File: src/rtl/clock_enable_generator.sv
// clock_enable_generator: lock-qualified, per-channel programmable clock-enable
// strobes derived from the system clock, with shadowed divide/phase registers.
//
// state | meaning
// HOLD  | lock not yet qualified; counters parked at 0, no strobes, configs apply at once
// RUN   | lock qualified (o_valid=1); counters run, configs apply at wrap or i_sync
module clock_enable_generator #(
  parameter int N_CHANNELS   = 3,
  parameter int DIV_WIDTH    = 8,
  parameter int DEFAULT_DIV  = 4,
  parameter int LOCK_CYCLES  = 16,
  parameter int CH_IDX_WIDTH = 2
) (
  input  logic                    i_clock,
  input  logic                    i_reset,
  input  logic                    i_locked,
  input  logic                    i_sync,
  input  logic                    i_cfg_write,
  input  logic [CH_IDX_WIDTH-1:0] i_cfg_channel,
  input  logic [DIV_WIDTH-1:0]    i_cfg_divide,
  input  logic [DIV_WIDTH-1:0]    i_cfg_phase,
  output logic                    o_cfg_error,
  output logic [N_CHANNELS-1:0]   o_pending,
  output logic [N_CHANNELS-1:0]   o_enable,
  output logic                    o_valid
);

  localparam int LOCK_W = $clog2(LOCK_CYCLES + 1);
  localparam logic [LOCK_W-1:0] LOCK_FULL = LOCK_W'(LOCK_CYCLES);
  localparam logic [CH_IDX_WIDTH:0] N_CH = (CH_IDX_WIDTH + 1)'(N_CHANNELS);
  localparam logic [DIV_WIDTH-1:0] DIV_RST = DIV_WIDTH'(DEFAULT_DIV);

  typedef enum logic {
    HOLD = 1'b0,
    RUN  = 1'b1
  } run_state_t;

  run_state_t state_q, state_d;
  logic [LOCK_W-1:0] lock_cnt_q, lock_cnt_d;

  logic [DIV_WIDTH-1:0] cnt_q       [N_CHANNELS];
  logic [DIV_WIDTH-1:0] act_div_q   [N_CHANNELS];
  logic [DIV_WIDTH-1:0] act_phase_q [N_CHANNELS];
  logic [DIV_WIDTH-1:0] sh_div_q    [N_CHANNELS];
  logic [DIV_WIDTH-1:0] sh_phase_q  [N_CHANNELS];
  logic [DIV_WIDTH-1:0] div_m1      [N_CHANNELS];

  logic [N_CHANNELS-1:0] wrap;
  logic [N_CHANNELS-1:0] apply;
  logic [N_CHANNELS-1:0] wr_hit;
  logic                  wr_ok;
  logic [DIV_WIDTH-1:0]  wr_div_m1;
  logic [DIV_WIDTH-1:0]  wr_phase;

  assign o_valid = (state_q == RUN);

  // Lock filter: count consecutive locked cycles, saturating at LOCK_CYCLES.
  always_comb begin
    lock_cnt_d = lock_cnt_q;
    if (!i_locked) begin
      lock_cnt_d = '0;
    end else if (lock_cnt_q != LOCK_FULL) begin
      lock_cnt_d = lock_cnt_q + LOCK_W'(1);
    end
  end

  // Next run state: RUN exactly while the filtered lock count is saturated.
  always_comb begin
    state_d = state_q;
    case (state_q)
      HOLD:    if (lock_cnt_d == LOCK_FULL) state_d = RUN;
      RUN:     if (!i_locked) state_d = HOLD;
      default: state_d = HOLD;
    endcase
  end

  // State and lock counter registers.
  always_ff @(posedge i_clock) begin
    if (!i_reset) begin
      state_q    <= HOLD;
      lock_cnt_q <= '0;
    end else begin
      state_q    <= state_d;
      lock_cnt_q <= lock_cnt_d;
    end
  end

  // Write decode and phase clamp against the incoming divide (0 behaves as 1).
  always_comb begin
    wr_ok     = i_cfg_write && ({1'b0, i_cfg_channel} < N_CH);
    wr_div_m1 = (i_cfg_divide == '0) ? '0 : i_cfg_divide - DIV_WIDTH'(1);
    wr_phase  = (i_cfg_phase > wr_div_m1) ? wr_div_m1 : i_cfg_phase;
  end

  // Per-channel wrap detection and shadow-apply conditions.
  always_comb begin
    wrap   = '0;
    apply  = '0;
    wr_hit = '0;
    for (int ch = 0; ch < N_CHANNELS; ch++) begin
      div_m1[ch] = (act_div_q[ch] == '0) ? '0 : act_div_q[ch] - DIV_WIDTH'(1);
      wrap[ch]   = (cnt_q[ch] == div_m1[ch]);
      apply[ch]  = o_pending[ch] && ((state_q == HOLD) || i_sync || wrap[ch]);
      wr_hit[ch] = wr_ok && (i_cfg_channel == CH_IDX_WIDTH'(ch));
    end
  end

  // Channel counters, strobes, active/shadow config and pending flags.
  always_ff @(posedge i_clock) begin
    if (!i_reset) begin
      o_cfg_error <= 1'b0;
      o_enable    <= '0;
      o_pending   <= '0;
      for (int ch = 0; ch < N_CHANNELS; ch++) begin
        cnt_q[ch]       <= '0;
        act_div_q[ch]   <= DIV_RST;
        act_phase_q[ch] <= '0;
        sh_div_q[ch]    <= DIV_RST;
        sh_phase_q[ch]  <= '0;
      end
    end else begin
      o_cfg_error <= i_cfg_write && !wr_ok;
      for (int ch = 0; ch < N_CHANNELS; ch++) begin
        if (state_q == RUN) begin
          o_enable[ch] <= !i_sync && (cnt_q[ch] == act_phase_q[ch]);
          cnt_q[ch]    <= (i_sync || wrap[ch]) ? '0 : cnt_q[ch] + DIV_WIDTH'(1);
        end else begin
          o_enable[ch] <= 1'b0;
          cnt_q[ch]    <= '0;
        end
        if (apply[ch]) begin
          act_div_q[ch]   <= sh_div_q[ch];
          act_phase_q[ch] <= sh_phase_q[ch];
        end
        // A write landing on an apply edge stays pending; the older shadow goes active.
        if (wr_hit[ch]) begin
          sh_div_q[ch]   <= i_cfg_divide;
          sh_phase_q[ch] <= wr_phase;
          o_pending[ch]  <= 1'b1;
        end else if (apply[ch]) begin
          o_pending[ch]  <= 1'b0;
        end
      end
    end
  end

endmodule

File: config.mk
export PLATFORM = asap7
export DESIGN_NAME = clock_enable_generator
export DESIGN_NICKNAME = d
export VERILOG_FILES = /design/src/rtl/clock_enable_generator.sv
export SDC_FILE = /design/constraint.sdc
export NUM_CORES = 1
export LEC_CHECK = 0
export BUFFER_PORTS_ARGS = -buffer_cell BUFx2_ASAP7_75t_R
export CORE_MARGIN = 2
export CORE_UTILIZATION = 50
export CORNER = TC
export CTS_BUF_LIST = BUFx2_ASAP7_75t_R BUFx4_ASAP7_75t_R BUFx8_ASAP7_75t_R
export DETAILED_ROUTE_END_ITERATION = 7
export PLACE_DENSITY = 0.74
export SETUP_SLACK_MARGIN = 10.0
export SYNTH_ARGS = -nofsm -noshare
export SYNTH_HDL_FRONTEND = slang
export SYNTH_SLANG_ARGS = --single-unit
File: constraint.sdc
# times in ps, capacitances in fF
create_clock -name i_clock -period 390 [get_ports i_clock]
set_input_delay 78 -clock i_clock [delete_from_list [all_inputs] [get_ports i_clock]]
set_output_delay 78 -clock i_clock [all_outputs]
set_load 5 [all_outputs]
==> qor.txt, run 1 <==
Outcome = complete, no violations
M2 capacity usage during global routing = 16.7%
Seq/Total Area, Yosys = 35.9%
Worst-path cell chain = AND3x2 -> XNOR2x2 -> AO221x1 -> OR5x1 -> OR4x1 -> OA21x2 -> BUFx6f -> OR3x1 -> OA211x2
Global Route M3 Usage = 13.4%
Commonest cells after routing, fill and taps aside = 130 x DFFHQNx1_ASAP7_75t_R, 103 x INVx1_ASAP7_75t_R, 71 x BUFx3_ASAP7_75t_R, 68 x NAND2x1_ASAP7_75t_R, 64 x AND3x1_ASAP7_75t_R
Crit. Startpoint = act_div_q[0][2]
DRC violations left = 0
Routed vias = 7531
Height of the die = 18.7 um
Number of fillers in the final layout = 1081
Maximum level of the CTS H-tree = 4
Category of cells accounting for the largest share of critical-path delay = simple AND/OR/NAND/NOR gates
Clock buffer count from CTS = 17
Data required time at the worst endpoint = 461 ps
Drt first-iter violations = 222
Buffer type at the clock tree root = BUFx4_ASAP7_75t_R
Max Transition Viols Final = 0
Gr ovfl total = 0
Remaining antenna violation count = 0
Leak = 119 nW
Critical path startpoint category = flop
Non-Filler Instances = 1046
RSZ-0062 raised after global routing = yes
Endpoints failing hold = 0
Most used routing layer in global routing = M2
Crit path capture type = flop
Final setup viols = 0
Crit path buffers/inverters = 1
Worst voltage drop across the vdd grid = 0.00285 V
Arr. time, crit path = 460 ps
Total iterations of the first detailed-routing run = 4
Final antenna diode count = 0
Flip-flop and latch count after synthesis = 133
Type of the setup path with the least slack = reg -> reg
Number of top-level pins = 31
Worst Path Max Fanout = 8
Worst-case hold slack = 22.6 ps
Accumulated negative setup slack = 0 ps
Cell area after synthesis = 108 um^2
Share of synthesized registers carrying an async set or reset = 0%
Row cnt = 53
Pin count of the biggest net entering global routing = 38
DPL Wire Length = 1500 um
Number of clock sinks = 133
Total instance count after detailed placement = 1001
Total Routing Usage GR = 7.00%
Via count of the first global-routing pass = 6727
Most frequent standard cell in the layout excluding fill and tap cells = DFFHQNx1_ASAP7_75t_R
Number of nets in the layout = 950
Port bufs = 30
Clock skew = 5.27 ps
Area enclosed by the die boundary = 350 um^2
Fraction of the core area covered by cells at the end of the flow = 58.0%
Maximum single-stage delay on the critical path = 71 ps
Placeable core region = 209 um^2
Post-route fraction of the period consumed by the critical path = 99.6%
Wire length of the first global-routing pass = 3210 um
Initial Util = 51.6%
Final Wtd Congestion = 0.601
Max Root-Sink Buffers = 2
Syn_nets = 870
Final WL = 2000 um
M4 Track Usage GR = 2.00%
Instance count of the mapped netlist = 847
Clock Pin Slew Worst Setup and Hold Paths = 19 ps
Power density over cell area = 7550 mW/mm^2
Max-slew headroom = 65.0%
Unique cell type count in the Yosys netlist = 42
Reg-to-reg critical path startpoint = act_div_q[0][2]
Clock Latency Late Sink = 79 ps
Worst min-delay path class = in -> reg
Count of yosys warnings during synthesis = 1
Die X-Extent = 18.7 um
Standard cell with the maximum stage delay on the critical path = DFFHQNx1_ASAP7_75t_R
Hold Path Origin = i_cfg_channel[0]
Final routed wire length divided by cell count = 1.91 um
Final critical-path required period = 389 ps
Final Total Pwr = 918 uW
Layout area overhead = 12.4%
Via density per instance = 7.20
Mapped Avg Cell Area = 0.128 um^2
FMAX = 2570 MHz
Worst slew pin tran = 112 ps
Number of maximum-capacitance violations = 0
Top FF cell, synth = DFFHQNx1_ASAP7_75t_R
Clock tree from TritonCTS = built
Share of cells above drive strength 1 = 37.3%
==> routing by layer <==
layer  vias up  routed length (um)
M4          42                 137
M3         325                 960
M2        4108                 856
M7           -                   0
M1        3056                   -
M5           0                  45
M6           0                   0
==> stage by stage <==
step           setup slack, ps  area, um^2
6_report                  1.39         121
3_3_place_gp             -64.5         115
3_5_place_dp             -70.0         115
2_1_floorplan            -32.1         109
5_1_grt                  -9.56         121
4_1_cts                  -2.02         120
==> registers in the layout, indices dropped and copies added, names as in the netlist <==
register / flops
act_div_q: 24
act_phase_q: 24
cnt_q: 24
lock_cnt_q: 5
o_cfg_error: 1
o_enable: 3
o_pending: 3
o_valid: 1
sh_div_q: 24
sh_phase_q: 24
==> synthesized netlist by cell type (9+ instances only) <==
cell type             instances  area, um^2
DFFHQNx1_ASAP7_75t_R        133        38.8
INVx1_ASAP7_75t_R           103        4.51
NAND2x1_ASAP7_75t_R          68        5.95
AND3x1_ASAP7_75t_R           65        5.69
AO21x1_ASAP7_75t_R           49        4.29
OA211x2_ASAP7_75t_R          49        5.72
XNOR2x2_ASAP7_75t_R          46        7.38
BUFx2_ASAP7_75t_R            45        3.28
OR3x1_ASAP7_75t_R            38        3.32
AND2x2_ASAP7_75t_R           35        3.06
NOR2x1_ASAP7_75t_R           35        3.06
AND4x1_ASAP7_75t_R           20        2.04
OR2x2_ASAP7_75t_R            20        1.75
OA21x2_ASAP7_75t_R           18        1.84
OAI21x1_ASAP7_75t_R          16        1.87
AO32x1_ASAP7_75t_R           12        1.40
XOR2x2_ASAP7_75t_R           12        1.92
NOR3x1_ASAP7_75t_R           11        1.76
OR4x1_ASAP7_75t_R             9       0.919
==> path summary, 6_finish.rpt <==
check             cells after the start           endpoint  slack, ps
setup / recovery                      9  act_phase_q[0][5]          1
hold / removal                        2        o_cfg_error         23
setup reg to reg                      9  act_phase_q[0][5]          1
hold reg to reg                       1  act_phase_q[0][0]         56
==> power by group <==
part           leakage, nW  internal (mW)  switching (mW)  total, mW
logic                 83.5         0.0680          0.0669      0.135
registers             29.6          0.427          0.0117      0.439
clock network         5.69          0.169           0.175      0.344
total                  119          0.664           0.253      0.918
==> logic make-up after synthesis <==
| logic type | count (synthesis) | synth area share (%) |
|---|---|---|
| compound gates | 175 | 18.5 |
| xor+xnor | 58 | 8.61 |
| fa+ha+maj | 3 | 0.364 |
| buf+inv | 157 | 8.39 |
| flops | 133 | 35.9 |
| simple gates | 321 | 28.2 |
==> final cells by class <==
| type | instances | area [um^2] | area share (%) |
|---|---|---|---|
| clock buffer | 18 | 3.08 | 2.53 |
| clock inverter | 14 | 1.27 | 1.04 |
| inverter | 103 | 4.51 | 3.71 |
| multi-input combinational | 558 | 60.6 | 49.9 |
| sequential | 133 | 38.8 | 32.0 |
| tap | 106 | 3.09 | 2.54 |
| timing repair buffer | 114 | 10.1 | 8.33 |
==> worst register-to-register path: cells and delay by family (launching register included) <==
kind | cells | stage delay, ps
xor+xnor | 1 | 36
buf+inv | 1 | 26
simple gates | 4 | 145
compound gates | 3 | 104
flops | 1 | 71
==> what timing repair did <==
action,CTS,global route
setup buffers,3,7
endpoints found under the setup margin,28,55
hold buffers,0,0
cloned,0,3
hold endpoints to repair,0,0
resized for setup,2,10
pin swaps,12,19
No activity file was read; power rests on OpenSTA's default activity.
==> inputs of run 2 (changes only) <==
--- a/config.mk
+++ b/config.mk
@@ -5,6 +5,7 @@
 export SDC_FILE = /design/constraint.sdc
 export NUM_CORES = 1
 export LEC_CHECK = 0
+export ABC_AREA = 1
 export BUFFER_PORTS_ARGS = -buffer_cell BUFx2_ASAP7_75t_R
 export CORE_MARGIN = 2
 export CORE_UTILIZATION = 50
==> run 2 against run 1 <==
  * Highest routed layer unchanged
  * Worst setup slack improved by 21 ps
  * Sequential power decreased by 1%
  * Critical path type unchanged
  * Synthesized cell count increased by 6.5%
==> qor.txt, run 2 <==
Post-route fraction of the period consumed by the critical path = 94.2% (-5.5 points)
Total non-filler cell area in the finished layout = 125 um^2 (+3.2%)
Clock buffer count from CTS = 17 (unchanged)
Count of yosys warnings during synthesis = 1 (unchanged)
FMAX = 2720 MHz (+5.8%)
Category of cells accounting for the largest share of critical-path delay = simple AND/OR/NAND/NOR gates
Portion of synthesized cell area occupied by the leading cell type = 34.4% (-1.5 points)
Critical Path Stages = 14 (+5)
Dpl cell area = 119 um^2 (+3.3%)
DRC violations left = 0 (unchanged)
Row cnt = 55 (+3.8%)
Clock skew = 5.93 ps (+0.665 ps)
Arr. time, crit path = 431 ps (-29 ps)
Worst-path cell chain = AND2x4 -> AND2x4 -> NAND3x2 -> NAND2x1 -> XOR2x2 -> NOR2x1 -> INVx1 -> NOR2x1 -> INVx1 -> OAI21x1 -> AOI21x1 -> BUFx6f -> NAND2x1 -> NAND2x1
Pre-CTS WS = -8.11 ps (+61.9 ps)
Instance count of the mapped netlist = 902 (+6.5%)
Cell depth of the worst flop-to-flop path = 14 (+5)
Height of the die = 19.0 um (+1.7%)
Share of cells above drive strength 1 = 24.7% (-13 points)
Hold Path Origin = i_locked
Endpoints failing hold = 0 (unchanged)
Layout area overhead = 11.2%
Critical path startpoint category = flop
Syn_nets = 925 (+6.3%)
Seq/Total Area, Yosys = 34.4% (-1.5 points)
Area leader, netlist = DFFHQNx1_ASAP7_75t_R
Final WL = 1880 um (-5.8%)
Cell with the most instances after synthesis = INVx1_ASAP7_75t_R
Cell area after synthesis = 113 um^2 (+4.3%)
Remaining antenna violation count = 0 (unchanged)
Pin count of the biggest net entering global routing = 33 (-13%)
Outcome = complete, no violations
RSZ-0062 raised after global routing = yes
Maximum single-stage delay on the critical path = 62 ps (-10 ps)
Leak = 110 nW (-7.6%)
Placeable core region = 222 um^2 (+6.1%)
Worst Path Max Fanout = 16 (+8)
Number of fillers in the final layout = 1172 (+8.4%)
Reg-to-reg critical path startpoint = act_div_q[0][17]
Fraction of the core area covered by cells at the end of the flow = 56.5% (-1.5 points)
Area enclosed by the die boundary = 362 um^2 (+3.4%)
Most numerous cell types in the synthesized netlist = 155 x INVx1_ASAP7_75t_R, 133 x DFFHQNx1_ASAP7_75t_R, 131 x NAND2x1_ASAP7_75t_R, 74 x NOR2x1_ASAP7_75t_R, 56 x AND2x2_ASAP7_75t_R
Number of nets in the layout = 996 (+4.8%)
Type of the setup path with the least slack = reg -> reg
Final routed wire length divided by cell count = 1.72 um (-10%)
Hold-fix buffer count after cts = 0 (unchanged)
Crit path capture type = flop
Initial Util = 50.8% (-0.84 points)
Worst min-delay path class = in -> reg
Total iterations of the first detailed-routing run = 4 (unchanged)
Buffer type at the clock tree root = BUFx4_ASAP7_75t_R
Least setup slack across all paths after layout = 22.7 ps (+21.3 ps)
Die X-Extent = 19.0 um (+1.7%)
Drt first-iter violations = 126 (-43%)
Maximum level of the CTS H-tree = 4 (unchanged)
Final critical-path required period = 367 ps (-21.3 ps)
Routed vias = 6986 (-7.2%)
Commonest cells after routing, fill and taps aside = 154 x INVx1_ASAP7_75t_R, 133 x DFFHQNx1_ASAP7_75t_R, 129 x NAND2x1_ASAP7_75t_R, 71 x NOR2x1_ASAP7_75t_R, 55 x AND2x2_ASAP7_75t_R
Data required time at the worst endpoint = 454 ps (-7 ps)
Top FF cell, synth = DFFHQNx1_ASAP7_75t_R
Final setup viols = 0 (unchanged)
Final Wtd Congestion = 0.566 (-5.9%)
DPL Wire Length = 1480 um (-1.4%)
Total Routing Usage GR = 6.42% (-0.58 points)
Max-slew headroom = 54.1% (-11 points)
Number of clock sinks = 133 (unchanged)
Accumulated negative setup slack = 0 ps (unchanged)
Worst slew pin tran = 147 ps (+35.0 ps)
Standard cell with the maximum stage delay on the critical path = DFFHQNx1_ASAP7_75t_R
Clock Latency Late Sink = 79 ps (about the same)
Max Root-Sink Buffers = 2 (unchanged)
Flip-flop and latch count after synthesis = 133 (unchanged)
Worst hold path endpoint = o_valid
Power density over cell area = 7430 mW/mm^2 (-1.6%)
Clock Pin Slew Worst Setup and Hold Paths = 18 ps (about the same)
Max Transition Viols Final = 0 (unchanged)
Number of maximum-capacitance violations = 0 (unchanged)
Via count of the first global-routing pass = 6560 (-2.5%)
Hold Path Depth = 2 (unchanged)
Port bufs = 30 (unchanged)
Wire length of the first global-routing pass = 3110 um (-3.2%)
Via density per instance = 6.37 (-11%)
RR Endpoint = act_phase_q[0][19]
Final antenna diode count = 0 (unchanged)
Number of top-level pins = 31 (unchanged)
Share of synthesized registers carrying an async set or reset = 0% (unchanged)
Mapped Avg Cell Area = 0.125 um^2 (-2.0%)
Clock tree from TritonCTS = built
Crit path buffers/inverters = 3 (+2)
Cell types with the largest area share after synthesis = DFFHQNx1_ASAP7_75t_R 34%, NAND2x1_ASAP7_75t_R 10%, NAND3x1_ASAP7_75t_R 6.1%
Most used cell, CP = NAND2x1_ASAP7_75t_R
Unique cell type count in the Yosys netlist = 39 (-7.1%)
Most frequent standard cell in the layout excluding fill and tap cells = INVx1_ASAP7_75t_R
Worst voltage drop across the vdd grid = 0.00256 V (-10%)
Gr ovfl total = 0 (unchanged)
Flop-to-flop setup slack = 23 ps (+21 ps)
==> run 2: cell types whose count changed after synthesis, moves of 30 or more <==
cell / change
XNOR2x2_ASAP7_75t_R: -35
OA211x2_ASAP7_75t_R: -49
INVx1_ASAP7_75t_R: +52
NAND2x1_ASAP7_75t_R: +63
AOI21x1_ASAP7_75t_R: +42
NAND3x1_ASAP7_75t_R: +35
NOR2x1_ASAP7_75t_R: +39
BUFx2_ASAP7_75t_R: -30
==> run 2: worst max path at each step <==
stage                startpoint                  to  slack, ps
2_1_floorplan   i_cfg_divide[7]    sh_phase_q[0][0]         10
3_3_place_gp    i_cfg_divide[0]    sh_phase_q[0][6]         -3
3_5_place_dp    i_cfg_divide[0]   sh_phase_q[0][18]         -8
4_1_cts         act_div_q[0][1]   act_phase_q[0][4]         16
5_1_grt        act_div_q[0][17]  act_phase_q[0][19]          7
6_report       act_div_q[0][17]  act_phase_q[0][19]         23
==> run 2: cells by family after synthesis <==
family,share of synthesized area [%]
simple gates,34.6
buf+inv,8.43
xor+xnor,7.42
compound gates,15.1
fa+ha+maj,0.116
flops,34.4
==> run 2: through the flow <==
step                      instances  power (mW)  hold WS [ps]
after CTS                      1083       0.933          25.7
final                          1096       0.932          28.1
after global placement         1051       0.589          51.4
after floorplan                 902       0.566          50.0
after global routing           1096       0.956          23.2
after detailed placement       1051       0.590          51.8
==> run 2: routing by layer <==
layer  track usage (%)  routed length [um]
M3                13.1                 952
M6                   0                   0
M2                14.7                 796
M4                1.65                  94
M5                1.63                  39
M7                   0                   0
==> run 2: final cells by class <==
type / count / area, um^2 / share of cell area (%)
multi-input combinational: 586 / 65.0 / 51.8
sequential: 133 / 38.8 / 30.9
inverter: 157 / 6.91 / 5.51
timing repair buffer: 78 / 6.85 / 5.46
clock buffer: 20 / 3.32 / 2.65
tap: 110 / 3.21 / 2.56
clock inverter: 12 / 1.39 / 1.10
==> run 2: repair_timing <==
item	CTS	global route
hold endpoints to repair	0	0
setup buffers	0	12
endpoints found under the setup margin	0	41
gates resized for setup	0	6
==> run 2: worst reg2reg max path: stages (launching register included) <==
cell	delay [ps]
DFFHQNx1_ASAP7_75t_R	62
AND2x4_ASAP7_75t_R	31
AND2x4_ASAP7_75t_R	25
NAND3x2_ASAP7_75t_R	28
NAND2x1_ASAP7_75t_R	16
XOR2x2_ASAP7_75t_R	38
NOR2x1_ASAP7_75t_R	13
INVx1_ASAP7_75t_R	11
NOR2x1_ASAP7_75t_R	13
INVx1_ASAP7_75t_R	14
OAI21x1_ASAP7_75t_R	15
AOI21x1_ASAP7_75t_R	20
BUFx6f_ASAP7_75t_R	31
NAND2x1_ASAP7_75t_R	22
NAND2x1_ASAP7_75t_R	13
==> run 2: where the power goes <==
group,internal [mW],leakage (nW),switching [mW]
registers,0.423,29.5,0.00978
clock network,0.180,5.93,0.174
logic,0.0603,74.3,0.0853
total,0.663,110,0.269
